### config.mk
export PLATFORM = ihp-sg13g2
export DESIGN_NAME = ps2_edge_detector_multi
export DESIGN_NICKNAME = d
export VERILOG_FILES = /design/src/rtl/ps2_edge_detector_multi_pkg.sv /design/src/rtl/ps2_edge_filter_ch.sv /design/src/rtl/ps2_edge_detector_multi.sv
export SDC_FILE = /design/constraint.sdc
export NUM_CORES = 1
export LEC_CHECK = 0
export BUFFER_PORTS_ARGS = -buffer_cell sg13g2_buf_4
export CAP_MARGIN = 20
export CORE_AREA = 24 24 87 90
export CTS_BUF_LIST = sg13g2_buf_4 sg13g2_buf_8 sg13g2_buf_16
export DETAILED_ROUTE_END_ITERATION = 6
export DIE_AREA = 0 0 111 114
export GPL_TIMING_DRIVEN = 0
export HOLD_SLACK_MARGIN = 0.15
export PLACE_DENSITY_LB_ADDON = 0.12
export SLEW_MARGIN = 10
export SYNTH_ARGS = -nofsm -noshare
export SYNTH_HDL_FRONTEND = slang
export SYNTH_SLANG_ARGS = --single-unit
export TNS_END_PERCENT = 30
### constraint.sdc
create_clock -name clk -period 1.1 [get_ports clk]
set_input_delay 0.22 -clock clk [delete_from_list [all_inputs] [get_ports clk]]
set_output_delay 0.22 -clock clk [all_outputs]
set_load 0.05 [all_outputs]
### src/rtl/ps2_edge_detector_multi_pkg.sv
// Shared defaults, legal ranges and width helpers for the PS/2 clock-line edge detector.
package ps2_edge_detector_multi_pkg;

  localparam int DEF_SAMPLING_BIT_SIZE = 5;
  localparam int DEF_SYNC_STAGES       = 2;
  localparam int DEF_FILTER_LEN        = 3;
  localparam int DEF_IDLE_TICKS        = 64;

  localparam int SYNC_STAGES_MIN = 2;
  localparam int SYNC_STAGES_MAX = 4;
  localparam int FILTER_LEN_MIN  = 1;
  localparam int FILTER_LEN_MAX  = 15;

  // Filter counter only ever holds 0..FILTER_LEN-1, so 4 bits covers the legal range.
  localparam int FCNT_W = 4;

  function automatic int idle_cnt_w(input int ticks);
    return (ticks < 1) ? 1 : $clog2(ticks + 1);
  endfunction

endpackage

### src/rtl/ps2_edge_filter_ch.sv
// One PS/2 clock line: synchroniser, consecutive-sample glitch filter, edge pulses.
// With PS2_EDGE_IDLE_DETECT_EN defined, also tracks stable-high idle time.
module ps2_edge_filter_ch
  import ps2_edge_detector_multi_pkg::*;
#(
  parameter int SYNC_STAGES = DEF_SYNC_STAGES,
  parameter int FILTER_LEN  = DEF_FILTER_LEN
`ifdef PS2_EDGE_IDLE_DETECT_EN
  , parameter int IDLE_TICKS = DEF_IDLE_TICKS
`endif
) (
  input  logic clk,
  input  logic rst,
  input  logic tick,
  input  logic ps2_clk,
  output logic fall,
  output logic rise,
  output logic level
`ifdef PS2_EDGE_IDLE_DETECT_EN
  , output logic idle
`endif
);

  localparam logic [FCNT_W-1:0] FCNT_LAST = FCNT_W'(FILTER_LEN - 1);

  logic [SYNC_STAGES-1:0] sync_q;
  logic [FCNT_W-1:0]      fcnt;
  logic                   synced;
  logic                   accept;

  assign synced = sync_q[SYNC_STAGES-1];
  assign accept = tick && (synced != level) && (fcnt == FCNT_LAST);

  // Idle-high open-collector line, so the chain resets to 1.
  always_ff @(posedge clk or posedge rst) begin
    if (rst) sync_q <= '1;
    else     sync_q <= {sync_q[SYNC_STAGES-2:0], ps2_clk};
  end

  always_ff @(posedge clk or posedge rst) begin
    if (rst) begin
      fcnt  <= '0;
      level <= 1'b1;
      fall  <= 1'b0;
      rise  <= 1'b0;
    end else begin
      fall <= 1'b0;
      rise <= 1'b0;
      if (tick) begin
        if (synced == level) begin
          fcnt <= '0;
        end else if (fcnt < FCNT_LAST) begin
          fcnt <= fcnt + 1'b1;
        end else begin
          level <= synced;
          fcnt  <= '0;
          fall  <= ~synced;
          rise  <= synced;
        end
      end
    end
  end

`ifdef PS2_EDGE_IDLE_DETECT_EN
  localparam int              IW       = idle_cnt_w(IDLE_TICKS);
  localparam logic [IW-1:0]   IDLE_MAX = IW'(IDLE_TICKS);

  logic [IW-1:0] icnt;

  // Counter starts saturated so idle is consistent with its reset value.
  always_ff @(posedge clk or posedge rst) begin
    if (rst) begin
      icnt <= IDLE_MAX;
      idle <= 1'b1;
    end else if (tick) begin
      if (!synced || !level) begin
        icnt <= '0;
      end else if (icnt < IDLE_MAX) begin
        icnt <= icnt + 1'b1;
        if (icnt == IDLE_MAX - 1'b1) idle <= 1'b1;
      end
      if (accept && !synced) idle <= 1'b0;
    end
  end
`endif

endmodule

### src/rtl/ps2_edge_detector_multi.sv
// Multi-channel PS/2 clock-line edge detector; owns the shared sample strobe.
// Define PS2_EDGE_IDLE_DETECT_EN to add the per-channel o_idle output.
module ps2_edge_detector_multi
  import ps2_edge_detector_multi_pkg::*;
#(
  parameter int CHANNELS          = 2,
  parameter int SAMPLING_BIT_SIZE = DEF_SAMPLING_BIT_SIZE,
  parameter int SYNC_STAGES       = DEF_SYNC_STAGES,
  parameter int FILTER_LEN        = DEF_FILTER_LEN
`ifdef PS2_EDGE_IDLE_DETECT_EN
  , parameter int IDLE_TICKS      = DEF_IDLE_TICKS
`endif
) (
  input  logic                clk,
  input  logic                i_sclr,
  input  logic                i_en,
  input  logic [CHANNELS-1:0] i_ps2_clk,
  output logic [CHANNELS-1:0] o_fall,
  output logic [CHANNELS-1:0] o_rise,
  output logic [CHANNELS-1:0] o_level,
  output logic                o_tick
`ifdef PS2_EDGE_IDLE_DETECT_EN
  , output logic [CHANNELS-1:0] o_idle
`endif
);

  logic [SAMPLING_BIT_SIZE-1:0] strobe_cnt;
  logic                         tick;

  assign tick = i_en && (strobe_cnt == '1);

  always_ff @(posedge clk or posedge i_sclr) begin
    if (i_sclr) begin
      strobe_cnt <= '0;
      o_tick     <= 1'b0;
    end else begin
      o_tick <= tick;
      if (i_en) strobe_cnt <= strobe_cnt + 1'b1;
    end
  end

  for (genvar c = 0; c < CHANNELS; c++) begin : g_ch
    ps2_edge_filter_ch #(
      .SYNC_STAGES (SYNC_STAGES),
      .FILTER_LEN  (FILTER_LEN)
`ifdef PS2_EDGE_IDLE_DETECT_EN
      , .IDLE_TICKS(IDLE_TICKS)
`endif
    ) u_ch (
      .clk     (clk),
      .rst     (i_sclr),
      .tick    (tick),
      .ps2_clk (i_ps2_clk[c]),
      .fall    (o_fall[c]),
      .rise    (o_rise[c]),
      .level   (o_level[c])
`ifdef PS2_EDGE_IDLE_DETECT_EN
      , .idle  (o_idle[c])
`endif
    );
  end

endmodule
### ihp-sg13g2_excerpts/config.mk
# From ihp-sg13g2/config.mk (excerpt)
# The design's config.mk overrides what is set with ?=.
export DONT_USE_CELLS += \
sg13g2_lgcp_1 \
sg13g2_sighold \
sg13g2_slgcp_1 \
sg13g2_dfrbp_2
export IO_PLACER_V ?= Metal2
export IO_PLACER_H ?= Metal3
export MIN_ROUTING_LAYER    ?= Metal2
export MAX_ROUTING_LAYER    ?= Metal5
### ihp-sg13g2_excerpts/tech.lef
# From ihp-sg13g2/lef/sg13g2_tech.lef (excerpt)
LAYER Metal2
  TYPE ROUTING ;
  DIRECTION VERTICAL ;
  PITCH 0.48 ;
  WIDTH 0.20 ;
END Metal2
LAYER Metal3
  TYPE ROUTING ;
  DIRECTION HORIZONTAL ;
  PITCH 0.42 ;
  WIDTH 0.20 ;
END Metal3
LAYER Metal4
  TYPE ROUTING ;
  DIRECTION VERTICAL ;
  PITCH 0.48 ;
  WIDTH 0.20 ;
END Metal4
LAYER Metal5
  TYPE ROUTING ;
  DIRECTION HORIZONTAL ;
  PITCH 0.42 ;
  WIDTH 0.20 ;
END Metal5
# From ihp-sg13g2/lef/sg13g2_stdcell.lef (excerpt)
SITE CoreSite
  CLASS CORE ;
  SIZE 0.48 BY 3.78 ;
END CoreSite
### ihp-sg13g2_excerpts/setRC.tcl
# From ihp-sg13g2/setRC.tcl (excerpt)
# kohm/um and pF/um, for estimates until the routed wires are extracted.
set_layer_rc -layer Metal2 -resistance 2.53519E-03 -capacitance 1.69121E-04
set_layer_rc -layer Metal3 -resistance 1.54329E-03 -capacitance 1.82832E-04
set_layer_rc -layer Metal4 -resistance 6.31424E-04 -capacitance 1.66454E-04
set_layer_rc -layer Metal5 -resistance 6.84051E-04 -capacitance 8.57431E-05
set_wire_rc -signal -resistance 2.07259E-03 -capacitance 1.73072E-04
set_wire_rc -clock -resistance 2.48603E-03 -capacitance 1.44812E-04
### ihp-sg13g2_excerpts/cells.lib
/* An excerpt, not the whole library; the values are those that the flow read. It holds, for a
   selection of cell families, the type with the most instances after synthesis of run 1. Some cells
   of the worst setup path after synthesis of run 1 are included. Some of that path's arcs have
   their delay table, with only the index points near the path's slews and loads. Where several
   tables fit an arc's edges, the slowest sets its delay; tables that set no delay on this path are
   left out. The other tables are samples, cut to their first index points. Everything else is left
   out. */
/* ihp-sg13g2/lib/sg13g2_stdcell_typ_1p20V_25C.lib */
library (sg13g2_stdcell_typ_1p20V_25C) {
  delay_model : table_lookup;
  capacitive_load_unit (1,pf);
  leakage_power_unit : "1pW";
  time_unit : "1ns";
  voltage_unit : "1V";
  nom_temperature : 25;
  nom_voltage : 1.2;
  operating_conditions (sg13g2_stdcell_typ_1p20V_25C) {
    process : 1;
    temperature : 25;
    voltage : 1.2;
  }
  lu_table_template (TIMING_DELAY_7x7ds1) {
    variable_1 : input_net_transition;
    variable_2 : total_output_net_capacitance;
  }
  power_lut_template (passive_POWER_7x1ds1) {
    variable_1 : input_transition_time;
  }
  cell (sg13g2_dfrbpq_1) {
    area : 48.9888;
    cell_leakage_power : 510.516;
    pin (Q) {
      direction : "output";
      function : "IQ";
      timing () {
        related_pin : "CLK";
        timing_sense : non_unate;
        timing_type : rising_edge;
        cell_rise (TIMING_DELAY_7x7ds1) {
          index_1 ("0.0186, 0.0966");
          index_2 ("0.001, 0.0234");
          values ( \
            "0.156312, 0.221556", \
            "0.193883, 0.259702" \
          );
        }
      }
    }
    pin (CLK) {
      direction : "input";
      capacitance : 0.00276968;
      internal_power () {
        rise_power (passive_POWER_7x1ds1) {
          index_1 ("0.0186, 0.0966");
          values ( \
            "0.0110468, 0.0106605" \
          );
        }
      }
    }
    pin (D) {
      direction : "input";
      capacitance : 0.00141962;
    }
    pin (RESET_B) {
      direction : "input";
      capacitance : 0.00508666;
    }
    ff (IQ,IQN) {
      clear : "RESET_B'";
      clocked_on : "CLK";
      next_state : "D";
    }
  }
  cell (sg13g2_inv_1) {
    area : 5.4432;
    cell_leakage_power : 63.0032;
    pin (Y) {
      direction : "output";
      function : "!(A)";
    }
    pin (A) {
      direction : "input";
      capacitance : 0.00286745;
    }
  }
  cell (sg13g2_mux2_1) {
    area : 18.144;
    cell_leakage_power : 246.339;
    pin (X) {
      direction : "output";
      function : "(!S*A0)+(S*A1)";
      timing () {
        related_pin : "S";
        timing_sense : negative_unate;
        timing_type : combinational;
        when : "(A0 * !A1)";
        cell_fall (TIMING_DELAY_7x7ds1) {
          index_1 ("0.174, 0.3294");
          index_2 ("0.001, 0.0234");
          values ( \
            "0.193266, 0.259153", \
            "0.223782, 0.289763" \
          );
        }
      }
    }
    pin (A0) {
      direction : "input";
      capacitance : 0.00278055;
    }
    pin (A1) {
      direction : "input";
      capacitance : 0.00288461;
    }
    pin (S) {
      direction : "input";
      capacitance : 0.00505031;
    }
  }
  cell (sg13g2_nand4_1) {
    area : 10.8864;
    pin (Y) {
      direction : "output";
      function : "!(A*B*C*D)";
      timing () {
        related_pin : "B";
        timing_sense : negative_unate;
        timing_type : combinational;
        cell_fall (TIMING_DELAY_7x7ds1) {
          index_1 ("0.0186, 0.0966");
          index_2 ("0.001, 0.0234, 0.039");
          values ( \
            "0.0712232, 0.249198, 0.371532", \
            "0.0971045, 0.281225, 0.404159" \
          );
        }
      }
    }
    pin (A) {
      direction : "input";
      capacitance : 0.00287103;
    }
    pin (B) {
      direction : "input";
      capacitance : 0.00301034;
    }
    pin (C) {
      direction : "input";
      capacitance : 0.00302907;
    }
    pin (D) {
      direction : "input";
      capacitance : 0.00299934;
    }
  }
  cell (sg13g2_nor3_1) {
    area : 9.072;
    cell_leakage_power : 95.0841;
    pin (Y) {
      direction : "output";
      function : "!(A+B+C)";
      timing () {
        related_pin : "C";
        timing_sense : negative_unate;
        timing_type : combinational;
        cell_rise (TIMING_DELAY_7x7ds1) {
          index_1 ("0.0966, 0.174, 0.3294");
          index_2 ("0.001, 0.0234, 0.039");
          values ( \
            "0.079928, 0.28532, 0.42247", \
            "0.0963977, 0.315647, 0.452484", \
            "0.11943, 0.375461, 0.516709" \
          );
        }
      }
    }
    pin (A) {
      direction : "input";
      capacitance : 0.00301098;
    }
    pin (B) {
      direction : "input";
      capacitance : 0.00302226;
    }
    pin (C) {
      direction : "input";
      capacitance : 0.00289876;
    }
  }
  cell (sg13g2_xnor2_1) {
    area : 14.5152;
    cell_leakage_power : 194.767;
    pin (Y) {
      direction : "output";
      function : "!(A^B)";
    }
    pin (A) {
      direction : "input";
      capacitance : 0.00562179;
    }
    pin (B) {
      direction : "input";
      capacitance : 0.00508831;
    }
  }
}
==> The excerpt's cells in the synthesized netlist of run 1 <==
{ "synth_cell_usage": {"columns": ["lib_cell", "count", "area_um2"], "rows": [
  ["dfrbpq_1", 20, 979.8],
  ["inv_1", 9, 49.0],
  ["mux2_1", 6, 108.9],
  ["xnor2_1", 6, 87.1],
  ["nor3_1", 6, 54.4],
  ["nand4_1", 2, 21.8],
  ["types not in the excerpt (8)", 18, 159.7],
  ["total", 67, 1460.6]
]} }

==> Cell delays on the worst setup path before layout of run 1 <==
OpenSTA, ideal clock, no wires.
{ "synth_path_start": {"path_type": "register to register", "launch_clk_at_ns": 0.0000} }
{ "synth_path_arcs": {"columns": ["lib_cell", "pins", "edges", "input_slew_ns", "load_pF", "arc_delay_ns", "out_arrival_ns"], "rows": [
  ["dfrbpq_1", "CLK to Q", "rise to rise", 0.0000, 0.0175, 0.1953, 0.1953],
  ["nand4_1", "B to Y", "rise to fall", 0.0805, 0.0111, 0.1742, 0.3696],
  ["nor3_1", "C to Y", "fall to rise", 0.1597, 0.0103, 0.1830, 0.5525],
  ["mux2_1", "S to X", "rise to fall", 0.1809, 0.0014, 0.1959, 0.7484]
]} }
{ "synth_capture": {"t_arrival_ns": 0.7484, "required_ns": 0.9781, "setup_slack_ns": 0.2297} }

==> results.yml, run 1 <==
clocking:
  clk_latency_ns: 0.19
  cts_setup_buffers: 0
  cts_repair_resize_count: 0
  path_clk_slew_ns: 0.04
  numCtsBuffers: 5
  tritoncts: "done"
  cts-root-buf: "buf_4"
  h-tree-depth: 2
  cts_max_path_buffers: 2
  cts_sinks: 20
logic_synthesis:
  syn_nets: 72
  synth.distinct_cells: 14
  synth_compound_area_frac: 0
  yosysWarnings: 1
  syn_inst: 67
  synth_area_leader_cell: "dfrbpq_1"
  synth_top_area_share: 0.671
  synth_ff_type: "dfrbpq_1"
  synth_common_cells: "dfrbpq_1, inv_1"
  yosys.area_share.simple: 0.122
  yosys.area_share.xor_xnor: 0.0696
  ys_ff_latch: 20
  yosysSeqAreaShare: 0.671
  yosysMostFrequentCell: "dfrbpq_1"
  synth_comb_area_leader: "simple AND/OR/NAND/NOR gates"
  syn_area_per_cell_um2: 21.8
  synthTopCellsByArea: "dfrbpq_1, mux2_1, xnor2_1"
  synth_mux_area_frac: 0.0745
  synth_area_mm2: 0.00146
placed_design:
  pre_cts_slack_ns: 0.100
  routabilityCongestion: 0.484
  port_buffers: 11
  dp_hpwl_um: 1350
  placed_area_mm2: 0.00164
floorplanning:
  num_rows: 16
  core_area_mm2: 0.00380
  die_h_um: 114
  initial_core_util: 0.384
  tapCellCount: 0
  die_x_um: 111
  die_area_mm2: 0.0127
  num_io_pins: 12
route:
  ant_nets: 0
  avgViaCountPerCell: 5.38
  drt-total-wl_um: 1790
  via_count: 473
  firstDrtPassIters: 3
  first_iter_violations: 23
  wl_per_cell_um: 20.3
  drc_errors: 0
global_route:
  grt_pass1_wl_um: 3230
  grt_max_degree: 9
  grt_usage: 0.0256
  overflow: 0
  first_global_vias: 517
  antenna_found_initial: 0
finish:
  final_nets: 95
  syn2layout_area_growth_pct: 19.6
  final_area_mm2: 0.00175
  layout-drive-gt1-share: 0.193
  diodes: 0
run:
  maxCapViolCount: 0
sta:
  slew_viol_final: 0
  period_share: 0.901
  setup_viol: 0
  fin_crit_ns: 0.992
  rsz0062_at_grt: "true"
  tightest_slew_ns: 0.233
  timing.fmax_ghz: 1.01
  fin_skew_ns: 0.00199
  hold_violations: 0
  relSlewSlack: 0.907
  timing.final.ws_setup_ns: 0.108
  drv_fanout: 0
setup_path:
  cp-start-kind: "register"
  cp_max_fo: 5
  r2r_cells: 3
  critPathMaxStageDelay_ns: 0.23
  path_buf_inv: 0
  arrival_ns: 1.06
  required_ns: 1.17
  reg2reg_from: "strobe_cnt[1]"
  end_kind: "register"
  slowest_stage: "dfrbpq_1"
  crit_type: "register to register"
  startpoint: "strobe_cnt[1]"
  crit_family: "simple AND/OR/NAND/NOR gates"
  cp_num_cells: 3
  path_cells: "nand4_1, nor3_1, mux2_1"
power_and_ir_drop:
  p_sw_frac: 0.166
  pwr-share-clk: 0.183
  internal_power_mw: 1.43
  seq_power_share: 0.724
  p_leak_nw: 138
  ir_drop_mv: 5.20
  comb_power_share: 0.093
  net-switching-power_mw: 0.285
  powerDensity_mw_per_mm2: 982
worst_hold_path:
  hold_path.class: "input port to register"
  hold_path_startpoint: "i_en"
  holdPathStages: 2
status:
  outcome: "completed"
## final cells by class
class	instances	area, um2
Fill cell	227	2060
Sequential cell	20	980
Multi-Input combinational cell	32	388
Timing Repair Buffer	16	214
Clock buffer	5	72.6
Inverter	9	49.0
Buffer	6	43.5
## timing repair
| action | CTS | global route |
|---|---|---|
| endpoints found under the hold margin | 2 | 0 |
| hold buffers | 2 | 0 |
| setup endpoints to repair | 0 | 2 |
## power groups by stage
stage / Clock [mW] / Combinational [mW] / Sequential, mW
floorplan: 0 / 0.124 / 1.24
global placement: 0 / 0.151 / 1.25
detailed placement: 0 / 0.157 / 1.25
CTS: 0.322 / 0.162 / 1.24
global route: 0.359 / 0.186 / 1.26
finish: 0.314 / 0.160 / 1.24
## sequential cells by signal, summed over array words and instances, names as in the netlist
signal	count
g_ch.u_ch.rise	2
g_ch.u_ch.sync_q	4
g_ch.u_ch.level	2
g_ch.u_ch.fcnt	4
strobe_cnt	5
o_tick	1
g_ch.u_ch.fall	2
## cells by family (layout without fill, tap and decap cells)
group         Yosys count  after routing
xor+xnor                7              7
buf+inv                15             36
flops                  20             20
mux                     6              6
simple gates           19             19
## per-stage QoR
stage / hold slack [ns] / util / instances / power [mW] / TNS (ns)
after global routing: 0.181 / 0.459 / 88 / 1.80 / -0.0551
after detailed placement: 0.184 / 0.432 / 81 / 1.41 / 0
after floorplan: 0.184 / - / 67 / 1.36 / 0
final: 0.188 / 0.459 / 88 / 1.72 / 0
after global placement: 0.184 / 0.426 / 78 / 1.40 / 0
after CTS: 0.183 / 0.459 / 88 / 1.73 / 0
## metal layers
metal	GRT usage	vias up	wire length, um	part of all wire
Metal1	-	268	-	-
Metal5	0	-	0	0
Metal4	0	0	0	0
Metal2	0.0636	205	885	0.49
Metal3	0.0415	0	903	0.50
## worst paths after layout
check	end	slack, ns
worst max-delay path	g_ch[1].u_ch.level	0.11
worst min-delay path	strobe_cnt[0]	0.19
worst max register to register	g_ch[1].u_ch.level	0.11
worst min register to register	g_ch[1].u_ch.sync_q[1]	0.19
max in group asynchronous	g_ch[0].u_ch.level	0.40
min in group asynchronous	strobe_cnt[2]	0.40
## cell usage in the layout, fill, tap and decap left out
master	instances
dlygate4sd3_1	2
nand3_1	1
buf_1	9
mux2_1	6
dfrbpq_1	20
nor2_2	1
and3_1	2
buf_4	16
xnor2_1	6
inv_1	9
and2_1	3
nor2_1	2
nor3_1	6
nand4_1	2
xor2_1	1
nand2_1	2
No activity file was read; power rests on OpenSTA's default activity.
==> run 2, diff against run 1 <==
Settings changed: CORE_AREA 24 24 87 90 to 20 20 83 86, DIE_AREA 0 0 111 114 to 0 0 103 106.
==> results.yml, run 2 (synthesis gave the netlist of run 1 again) <==
finish:
  syn2layout_area_growth_pct: 20.6
  final_cells: 88
  final_common_cell: "dfrbpq_1"
  layout-drive-gt1-share: 0.216
  top_regs: "strobe_cnt: 5 flops, g_ch.u_ch.fcnt: 4 flops, g_ch.u_ch.sync_q: 4 flops"
  largest_register_ffs: 5
  largest-register: "strobe_cnt"
  final_cell_mix: "dfrbpq_1, buf_4, inv_1, buf_1"
  diodes: 0
  fillers: 224
  final_nets: 95
clocking:
  path_clk_slew_ns: 0.04
  tritoncts: "done"
  h-tree-depth: 2
  cts_setup_buffers: 0
  cts-root-buf: "buf_4"
  clk_latency_ns: 0.18
  cts_sinks: 20
  numCtsBuffers: 5
  cts_max_path_buffers: 2
route:
  first_iter_violations: 15
  wl_per_cell_um: 19.4
  ant_nets: 0
  drt-total-wl_um: 1710
  firstDrtPassIters: 4
  via_count: 457
  avgViaCountPerCell: 5.19
  drc_errors: 0
setup_path:
  critPathMaxStageDelay_ns: 0.26
  cp-start-kind: "register"
  crit_type: "register to register"
  cp_max_fo: 5
  arrival_ns: 1.07
  end_kind: "register"
  path_cells: "nand4_1, nor2_2, mux2_1"
  required_ns: 1.17
  slowest_stage: "nand4_1"
sta:
  fin_crit_ns: 1.00
  tightest_slew_ns: 0.248
  slew_viol_final: 0
  relSlewSlack: 0.901
  drv_fanout: 0
  timing.fmax_ghz: 0.996
  setup_viol: 0
  period_share: 0.913
  fin_skew_ns: 0.00126
  rsz0062_at_grt: "true"
  hold_violations: 0
floorplanning:
  num_rows: 16
  die_h_um: 106
  die_area_mm2: 0.0109
  num_io_pins: 12
  tapCellCount: 0
  core_area_mm2: 0.00377
  initial_core_util: 0.387
  die_x_um: 103
global_route:
  grt.metal4_usage: 0
  grt_max_degree: 9
  overflow: 0
  use_metal2: 0.0611
  grt_usage: 0.0265
  grt_pass1_wl_um: 2920
  grt_use_metal3: 0.0467
  antenna_found_initial: 0
  busiest_layer: "Metal2"
  first_global_vias: 483
placed_design:
  port_buffers: 11
  placed_cells: 81
  routabilityCongestion: 0.488
power_and_ir_drop:
  powerDensity_mw_per_mm2: 973
  p_leak_nw: 135
  ir_drop_mv: 6.32
  total_power_mw: 1.71
status:
  outcome: "completed"
worst_hold_path:
  hold_path.class: "input port to register"
run:
  maxCapViolCount: 0
run 2: timing repair:
action,in CTS,in global routing
hold buffers,2,0
endpoints found under the hold margin,2,0
resized for setup,0,2
setup endpoints to repair,0,2
run 2: path summary, 6_finish.rpt:
check | startpoint | endpoint | slack [ns] | cells past startpoint
worst min-delay path | i_en | strobe_cnt[0] | 0.19 | 2
min in group asynchronous | i_sclr | strobe_cnt[2] | 0.41 | 3
worst max-delay path | strobe_cnt[1] | g_ch[1].u_ch.fcnt[1] | 0.1 | 3
worst max register to register | strobe_cnt[1] | g_ch[1].u_ch.fcnt[1] | 0.1 | 3
max in group asynchronous | i_sclr | g_ch[1].u_ch.sync_q[0] | 0.40 | 4
worst min register to register | g_ch[0].u_ch.sync_q[0] | g_ch[0].u_ch.sync_q[1] | 0.19 | 0
run 2: cell type report:
| type | instances | area [um2] | area share |
|---|---|---|---|
| Buffer | 6 | 43.5 | 0.0247 |
| Multi-Input combinational cell | 32 | 403 | 0.229 |
| Timing Repair Buffer | 16 | 214 | 0.122 |
| Inverter | 9 | 49.0 | 0.0278 |
| Sequential cell | 20 | 980 | 0.556 |
| Clock buffer | 5 | 72.6 | 0.0412 |
run 2: metal layers:
metal | wire length (um) | share of wire | up-vias
Metal4 | 24 | 0.014 | 0
Metal3 | 836 | 0.49 | 4
Metal2 | 848 | 0.50 | 184
Metal5 | 0 | 0 | -
Metal1 | - | - | 269
run 2: metrics by stage:
step	hold WS [ns]	instance area, um2	utilization	setup slack (ns)	setup TNS, ns
after floorplan	0.184	1460	-	0.230	0
after global routing	0.170	1760	0.467	-0.00698	-0.00698
after global placement	0.184	1620	0.429	0.0940	0
after detailed placement	0.184	1640	0.435	0.0860	0
after CTS	0.181	1750	0.463	0.0643	0
final	0.185	1760	0.467	0.0962	0
run 2: power by group:
group          internal (mW)  switching, mW
combinational         0.0956         0.0685
clock                  0.167          0.143
sequential              1.17         0.0719
run 2: worst max-delay path, delay by kind of cell (launching register included):
family / cells / cell delay [ns]
simple gates: 2 / 0.46
flops: 1 / 0.23
mux: 1 / 0.20
==> run 3, diff against run 2 <==
Settings changed: CAP_MARGIN 20 to default, CORE_AREA 20 20 83 86 to 18 18 81 84, DIE_AREA 0 0 103 106 to 0 0 99 102.
Clock period 1.1 ns to 1 ns, I/O delays scaled along.
==> results.yml, run 3 (synthesis gave the netlist of run 1 again) <==
setup_path:
  crit_type: "register to register"
  slowest_stage: "dfrbpq_1"
  arrival_ns: 0.96
  path_cells: "nand4_1, buf_4, nor2_2, mux2_1"
  cp-start-kind: "register"
  critPathMaxStageDelay_ns: 0.22
  end_kind: "register"
  startpoint: "strobe_cnt[2]"
  cp_max_fo: 5
  required_ns: 1.07
  reg2reg_from: "strobe_cnt[2]"
power_and_ir_drop:
  powerDensity_mw_per_mm2: 1070
  ir_drop_mv: 7.18
  net-switching-power_mw: 0.321
  p_sw_frac: 0.169
  seq_power_share: 0.718
  comb_power_share: 0.100
  internal_power_mw: 1.58
  pwr-share-clk: 0.182
  p_leak_nw: 148
global_route:
  antenna_found_initial: 0
  grt_max_degree: 9
  first_global_vias: 515
  overflow: 0
  grt_usage: 0.0286
  grt_pass1_wl_um: 2850
finish:
  largest_register_ffs: 5
  layout-drive-gt1-share: 0.225
  diodes: 0
  final_area_mm2: 0.00178
  syn2layout_area_growth_pct: 21.6
  ff_latch_area_um2: 980
  largest-register: "strobe_cnt"
  final_common_cell: "dfrbpq_1"
  multi_input_area_um2: 403
  fillers: 242
  final_nets: 96
  top_regs: "strobe_cnt: 5 flops, g_ch.u_ch.fcnt: 4 flops, g_ch.u_ch.sync_q: 4 flops"
  final_cell_mix: "dfrbpq_1, buf_4, inv_1, buf_1"
sta:
  hold_slack_ns: 0.163
  period_share: 0.891
  timing.fmax_ghz: 1.12
  tightest_slew_ns: 0.223
  rsz0062_at_grt: "false"
  drv_fanout: 0
  slew_viol_final: 0
  setup_tns_ns: 0
  relSlewSlack: 0.911
  timing.final.ws_setup_ns: 0.109
  setup_viol: 0
  fin_crit_ns: 0.891
  fin_skew_ns: 0.00236
  hold_violations: 0
floorplanning:
  die_area_mm2: 0.0101
  die_h_um: 102
  die_x_um: 99
  core_area_mm2: 0.00401
  initial_core_util: 0.364
  num_rows: 17
  tapCellCount: 0
  num_io_pins: 12
route:
  drc_errors: 0
  first_iter_violations: 26
  via_count: 476
  ant_nets: 0
  drt-total-wl_um: 1790
  wl_per_cell_um: 20.1
  firstDrtPassIters: 2
  avgViaCountPerCell: 5.35
placed_design:
  pre_cts_slack_ns: -0.00417
  dp_hpwl_um: 1260
  routabilityCongestion: 0.470
  port_buffers: 11
  placed_area_mm2: 0.00164
clocking:
  numCtsBuffers: 5
  path_clk_slew_ns: 0.04
  cts_max_path_buffers: 2
  cts_sinks: 20
  h-tree-depth: 2
  clk_latency_ns: 0.18
  cts-root-buf: "buf_4"
  tritoncts: "done"
worst_hold_path:
  hold_path_startpoint: "i_en"
  hold_path.class: "input port to register"
run:
  maxCapViolCount: 0
status:
  outcome: "completed"
[run 3: cell count changes in the layout (fill, tap and decap cells not counted)]
cell,delta
buf_4,+1
[run 3: worst max-delay path: cells and delay by family (launching register included)]
kind | cells | cell delay, ns
buf+inv | 1 | 0.11
mux | 1 | 0.19
flops | 1 | 0.22
simple gates | 2 | 0.25
[run 3: final timing paths]
kind                                     endpoint  slack (ns)  depth (start not counted)
max                          g_ch[1].u_ch.fcnt[0]        0.11                          4
min                                 strobe_cnt[0]        0.16                          2
max reg2reg                  g_ch[1].u_ch.fcnt[0]        0.11                          4
min reg2reg                g_ch[0].u_ch.sync_q[1]        0.20                          0
max in group asynchronous           strobe_cnt[0]        0.31                          4
min in group asynchronous           strobe_cnt[2]        0.40                          3
[run 3: repair_timing]
action	CTS	global route
endpoints found under the hold margin	2	0
gates resized for setup	0	2
setup buffers	0	1
pin swaps	0	1
setup endpoints to repair	2	9
cloned	0	0
hold buffers	2	0
[run 3: routing by layer]
metal / up-vias / global-route usage / routed length [um]
Metal3: 3 / 0.0502 / 828
Metal5: - / 0 / 0
Metal1: 274 / - / -
Metal4: 0 / 0 / 3
Metal2: 199 / 0.0654 / 953
[run 3: power by group through the flow]
stage / sequential (mW) / combinational [mW] / clock [mW]
after global placement: 1.38 / 0.166 / 0
after CTS: 1.36 / 0.179 / 0.360
after global routing: 1.38 / 0.218 / 0.389
after floorplan: 1.36 / 0.136 / 0
after detailed placement: 1.38 / 0.170 / 0
final: 1.37 / 0.190 / 0.346
[run 3: cell type report]
| type | instances | share of cell area |
|---|---|---|
| multi-input combinational | 32 | 0.227 |
| clock buffer | 5 | 0.0409 |
| buffer | 6 | 0.0245 |
| sequential | 20 | 0.552 |
| timing repair buffer | 17 | 0.129 |
| inverter | 9 | 0.0276 |
[run 3: through the flow]
stage,cells,power (mW),utilization
after floorplan,67,1.50,-
after global placement,78,1.54,0.404
after detailed placement,81,1.55,0.410
after CTS,88,1.90,0.436
after global routing,89,1.98,0.443
final,89,1.90,0.443
